--- config.mk ---
export PLATFORM = asap7
export DESIGN_NAME = adder_seq_ctrl
export DESIGN_NICKNAME = d
export VERILOG_FILES = /design/src/rtl/adder_seq_ctrl.sv
export SDC_FILE = /design/constraint.sdc
export NUM_CORES = 1
export LEC_CHECK = 0
export ABC_AREA = 1
export BUFFER_PORTS_ARGS = -buffer_cell BUFx2_ASAP7_75t_R
export CORE_MARGIN = 1
export CORE_UTILIZATION = 55
export CORNER = WC
export DETAILED_ROUTE_END_ITERATION = 6
export GPL_TIMING_DRIVEN = 0
export PLACE_DENSITY_LB_ADDON = 0.12
export SKIP_LAST_GASP = 1
export SLEW_MARGIN = 20
export SYNTH_ARGS = -nofsm -noshare
export SYNTH_HDL_FRONTEND = slang
export SYNTH_SLANG_ARGS = --single-unit
--- constraint.sdc ---
# times in ps, capacitances in fF
create_clock -name clk -period 420 [get_ports clk]
set_clock_uncertainty 5 [all_clocks]
set_input_delay 21 -clock clk [delete_from_list [all_inputs] [get_ports clk]]
set_output_delay 21 -clock clk [all_outputs]
set_load 0.5 [all_outputs]
--- src/rtl/adder_seq_ctrl.sv ---
// adder_seq_ctrl: adds two 4*NIBBLES-bit operands one nibble per cycle through a shared external 4-bit adder.
// Optional macro ADDSEQ_SUB_EN adds a sub port for A-B mode.
module adder_seq_ctrl #(
  parameter int NIBBLES = 4
) (
  input  logic                 clk,
  input  logic                 rst,
  input  logic                 start,
  input  logic [4*NIBBLES-1:0] op_a,
  input  logic [4*NIBBLES-1:0] op_b,
  input  logic                 cin,
`ifdef ADDSEQ_SUB_EN
  input  logic                 sub,
`endif
  output logic                 busy,
  output logic                 done,
  output logic [4*NIBBLES-1:0] sum,
  output logic                 cout,
  output logic [3:0]           add_a,
  output logic [3:0]           add_b,
  output logic                 add_cin,
  input  logic [3:0]           add_s,
  input  logic                 add_cout
);
  localparam int W = 4*NIBBLES;
  typedef enum logic [1:0] {IDLE, RUN, DONE} state_t;
  state_t state_q, state_d;
  logic [W-1:0] a_sr_q, a_sr_d, b_sr_q, b_sr_d, sum_q, sum_d, b_in;
  logic [2:0] idx_q, idx_d;
  logic carry_q, carry_d, cout_q, cout_d, c_in, accept, run, last;
`ifdef ADDSEQ_SUB_EN
  // two's-complement subtract: invert B and force the initial carry
  assign b_in = sub ? ~op_b : op_b;
  assign c_in = sub | cin;
`else
  assign b_in = op_b;
  assign c_in = cin;
`endif
  assign accept = (state_q == IDLE) && start;
  assign run    = state_q == RUN;
  assign last   = idx_q == 3'(NIBBLES-1);
  assign sum    = sum_q;
  assign cout   = cout_q;
  always_ff @(posedge clk or posedge rst) begin
    if (rst) begin
      state_q <= IDLE;
      a_sr_q  <= '0;
      b_sr_q  <= '0;
      sum_q   <= '0;
      idx_q   <= '0;
      carry_q <= 1'b0;
      cout_q  <= 1'b0;
    end else begin
      state_q <= state_d;
      a_sr_q  <= a_sr_d;
      b_sr_q  <= b_sr_d;
      sum_q   <= sum_d;
      idx_q   <= idx_d;
      carry_q <= carry_d;
      cout_q  <= cout_d;
    end
  end
  always_comb begin
    state_d = (state_q == IDLE) ? (start ? RUN : IDLE) :
              (state_q == RUN)  ? (last ? DONE : RUN) : IDLE;
  end
  always_comb begin
    a_sr_d  = accept ? op_a : run ? a_sr_q >> 4 : a_sr_q;
    b_sr_d  = accept ? b_in : run ? b_sr_q >> 4 : b_sr_q;
    sum_d   = accept ? '0 : run ? {add_s, sum_q[W-1:4]} : sum_q;
    idx_d   = accept ? 3'd0 : run ? idx_q + 3'd1 : idx_q;
    carry_d = accept ? c_in : run ? add_cout : carry_q;
    cout_d  = accept ? 1'b0 : (run && last) ? add_cout : cout_q;
  end
  always_comb begin
    busy    = state_q != IDLE;
    done    = state_q == DONE;
    add_a   = run ? a_sr_q[3:0] : 4'd0;
    add_b   = run ? b_sr_q[3:0] : 4'd0;
    add_cin = run & carry_q;
  end
endmodule

==> run summary <==
Status -> complete, no violations
Register bit total from synthesis -> 55
Critical path origin -> state_q[0]
Share of layout cells above drive strength 1 -> 55.11%
RR Startpoint -> state_q[0]
Initial cell density of the core -> 56.23%
First-pass GRT wire length -> 1373 um
Final antenna-violating net count -> 0
Hold Violations, Final -> 0
Final net count -> 559
Max-cap check violation count -> 0
Slowest-stage cell, CP -> DFFASRHQNx1
Total global routing overflow -> 0
Switching share of power -> 38.18%
Die H -> 10.76 um
Slowest stage delay, CP -> 119 ps
Critical path class -> reg2reg
Vias in the first global route -> 3159
Leakage -> 644.4 nW
Post-synthesis simple-gate area fraction -> 23.89%
Relative slew margins -> 75.69%
Vias per cell -> 5.492
Clock Power Share -> 9.4%
Final WL -> 844 um
Clk sinks -> 55
Sequential power share -> 33.1%
Slew @ Worst Pin -> 77.80 ps
Combinational family with the most area after synthesis -> simple AND/OR/NAND/NOR gates
VDD IR-drop max -> 3.694 mV
Post-synthesis instance total -> 263
Count of warnings emitted by yosys -> 1
Bufs on Longest Clock Path -> 2
Count leader, synth -> DFFASRHQNx1
Iter 0 DRT Violations -> 25
Synth top area cells -> DFFASRHQNx1 (49%), NOR2x1 (8.5%), AO22x2 (8.3%)
Crit start category -> flop
Fmax -> 2.542 GHz
Cell Rows -> 32
Hold crit path type -> in2reg
Adder-cell area share of the yosys netlist -> 0%
Die Wd -> 10.76 um
CTS tree -> built
Reg clk slew, reported paths -> 72 ps
GP Congestion -> 0.5154
Final worst-path cycle share -> 93.66%
DR WL/cell -> 1.448 um
Cell taking the most area after synthesis -> DFFASRHQNx1
Crit path arrival time -> 451 ps
CTS resizes -> 0
DRC -> 0
RSZ-0062 raised after global routing -> no
CP Data Required Time -> 477 ps
Post-synth top cells -> DFFASRHQNx1 (55), NOR2x1 (41), INVx1 (33)
Most frequent cell on the critical path -> BUFx2
Cts bufs inserted -> 5
Die ar. -> 115.8 um2
Ports -> 69
Top_reg_cell synth -> DFFASRHQNx1
Final setup TNS -> 0 ps
Vias -> 3202
H-Tree Level Count -> 2
Power density over the cells -> 10570 mW/mm2
Combinational group share of total power -> 57.4%
Post-synthesis sequential area ratio -> 49.36%
Max Slew Vio Count -> 0
Post-synthesis xor/xnor area fraction -> 0%
DR pass1 iterations -> 3
Final worst setup slack -> 26.62 ps
Switch Pwr -> 249.5 uW
Complex-gate fraction of the synthesized area -> 17.71%
I/O Buffers -> 67
Number of setup violations in the final report -> 0
Async set or reset register ratio after synthesis -> 100.0%
CP Cell Sequence -> BUFx2 > AND2x4 > NAND2x1 > NOR2x1 > BUFx2 > OAI21x1 > BUFx2
Share of the synthesized area in the top cell type -> 49.36%
N_diodes -> 0
Worst-path maximum fanout -> 7
Root buf cell -> BUFx2
Largest net degree at the start of global routing -> 25
Total Routing Usage GR -> 9.318%
Minimum clock period -> 393.4 ps
Post-place setup slack -> 67.59 ps
Synthesized area per cell -> 0.1606 um2
Area grow syn2layout -> 46.39%
Post-DP HPWL -> 567.1 um
Crit path capture type -> flop
Netlist Area Pre-Place -> 42.24 um2
Clk Latency, worst-skew pair -> 86 ps
Fill count -> 347
Unique cell type count in the Yosys netlist -> 26
Internal power -> 403.3 uW
Core area -> 75.12 um2
Worst min-delay path startpoint -> start
power by group through the flow:
stage / Combinational [mW] / Clock, mW / Sequential [mW]
2_1_floorplan: 0.258 / 0 / 0.218
3_3_place_gp: 0.316 / 0 / 0.221
3_5_place_dp: 0.321 / 0 / 0.222
4_1_cts: 0.365 / 0.0622 / 0.217
5_1_grt: 0.395 / 0.0650 / 0.220
6_report: 0.375 / 0.0617 / 0.217
state kept, by name, summed over array words and instances (netlist names):
name	cells
a_sr_q	16
b_sr_q	16
sum	16
idx_q	3
state_q	2
carry_q	1
cout	1
critical path, delay by kind of cell (launching register included):
family | cells | cell delay, ps
flip-flops | 1 | 119
buffers and inverters | 3 | 114
AND/OR/NAND/NOR | 3 | 111
AO/OA/AOI/OAI | 1 | 18
per-stage QoR:
step | cell area (um2) | total power [mW] | hold slack, ps | util (%) | std cells
after floorplan | 44.60 | 0.4763 | 21.89 | - | 317
after global placement | 51.35 | 0.5373 | 50.47 | 68.36 | 448
after detailed placement | 51.90 | 0.5423 | 32.91 | 69.10 | 450
after CTS | 60.30 | 0.6441 | -54.41 | 80.28 | 562
after global routing | 61.83 | 0.6800 | 2.871 | 82.32 | 583
final | 61.83 | 0.6535 | 7.125 | 82.32 | 583
final timing paths:
path,depth (start not counted),slack (ps),end
min in group asynchronous,6,23,sum[5]
max reg2reg,7,27,b_sr_q[4]
min,5,7,b_sr_q[4]
max,7,27,b_sr_q[4]
min reg2reg,2,85,sum[4]
max in group asynchronous,7,302,sum[12]
area by class of cell:
class / count / area, um2 / area share, %
clock buffers: 7 / 0.7436 / 1.203
well taps: 64 / 1.866 / 3.018
flip-flops and latches: 55 / 20.85 / 33.72
repair buffers: 194 / 14.52 / 23.49
inverters: 35 / 1.604 / 2.594
multi-input cells: 157 / 17.57 / 28.41
tie cells: 55 / 2.406 / 3.891
clock inverters: 1 / 0.07290 / 0.1179
plain buffers: 15 / 2.202 / 3.560
layout by cell type (no fill, tap or decap):
cell type | Yosys | layout
BUFx8 | 1 | 2
BUFx6f | 7 | 7
INVx2 | 1 | 1
AOI21x1 | 23 | 23
BUFx12f | 2 | 4
BUFx10 | 0 | 1
BUFx4f | 2 | 2
OAI21x1 | 5 | 5
BUFx3 | 2 | 2
AOI22x1 | 3 | 3
AND3x4 | 1 | 1
DFFASRHQNx1 | 55 | 55
BUFx2 | 1 | 198
NAND3x1 | 2 | 2
NAND2x1 | 15 | 15
AND2x4 | 1 | 1
AO22x2 | 24 | 24
NOR2x2 | 1 | 1
TIEHIx1 | 1 | 55
NOR2x1 | 41 | 41
INVx3 | 1 | 3
NAND2x2 | 17 | 17
AO21x1 | 2 | 2
OR2x2 | 19 | 19
INVx1 | 33 | 32
OA21x2 | 1 | 1
OR2x4 | 2 | 2
kinds of logic after synthesis:
kind of cell    after synthesis
flops                        55
simple gates                 99
other cells                   1
compound gates               58
buf+inv                      50
what timing repair did:
| action | 4_1_cts | 5_1_grt |
|---|---|---|
| hold buffers | 103 | 21 |
| endpoints found under the hold margin | 71 | 11 |
| setup buffers | 1 | 0 |
| setup endpoints to repair | 9 | 0 |
routing by layer:
metal	track usage, %	vias up	wire length [um]
M7	0	-	0
M6	0	0	0
M5	3.354	0	42
M3	20.39	162	441
M1	-	1280	-
M4	2.582	45	68
M2	19.10	1715	291
Power figures use the tool's default switching activity.
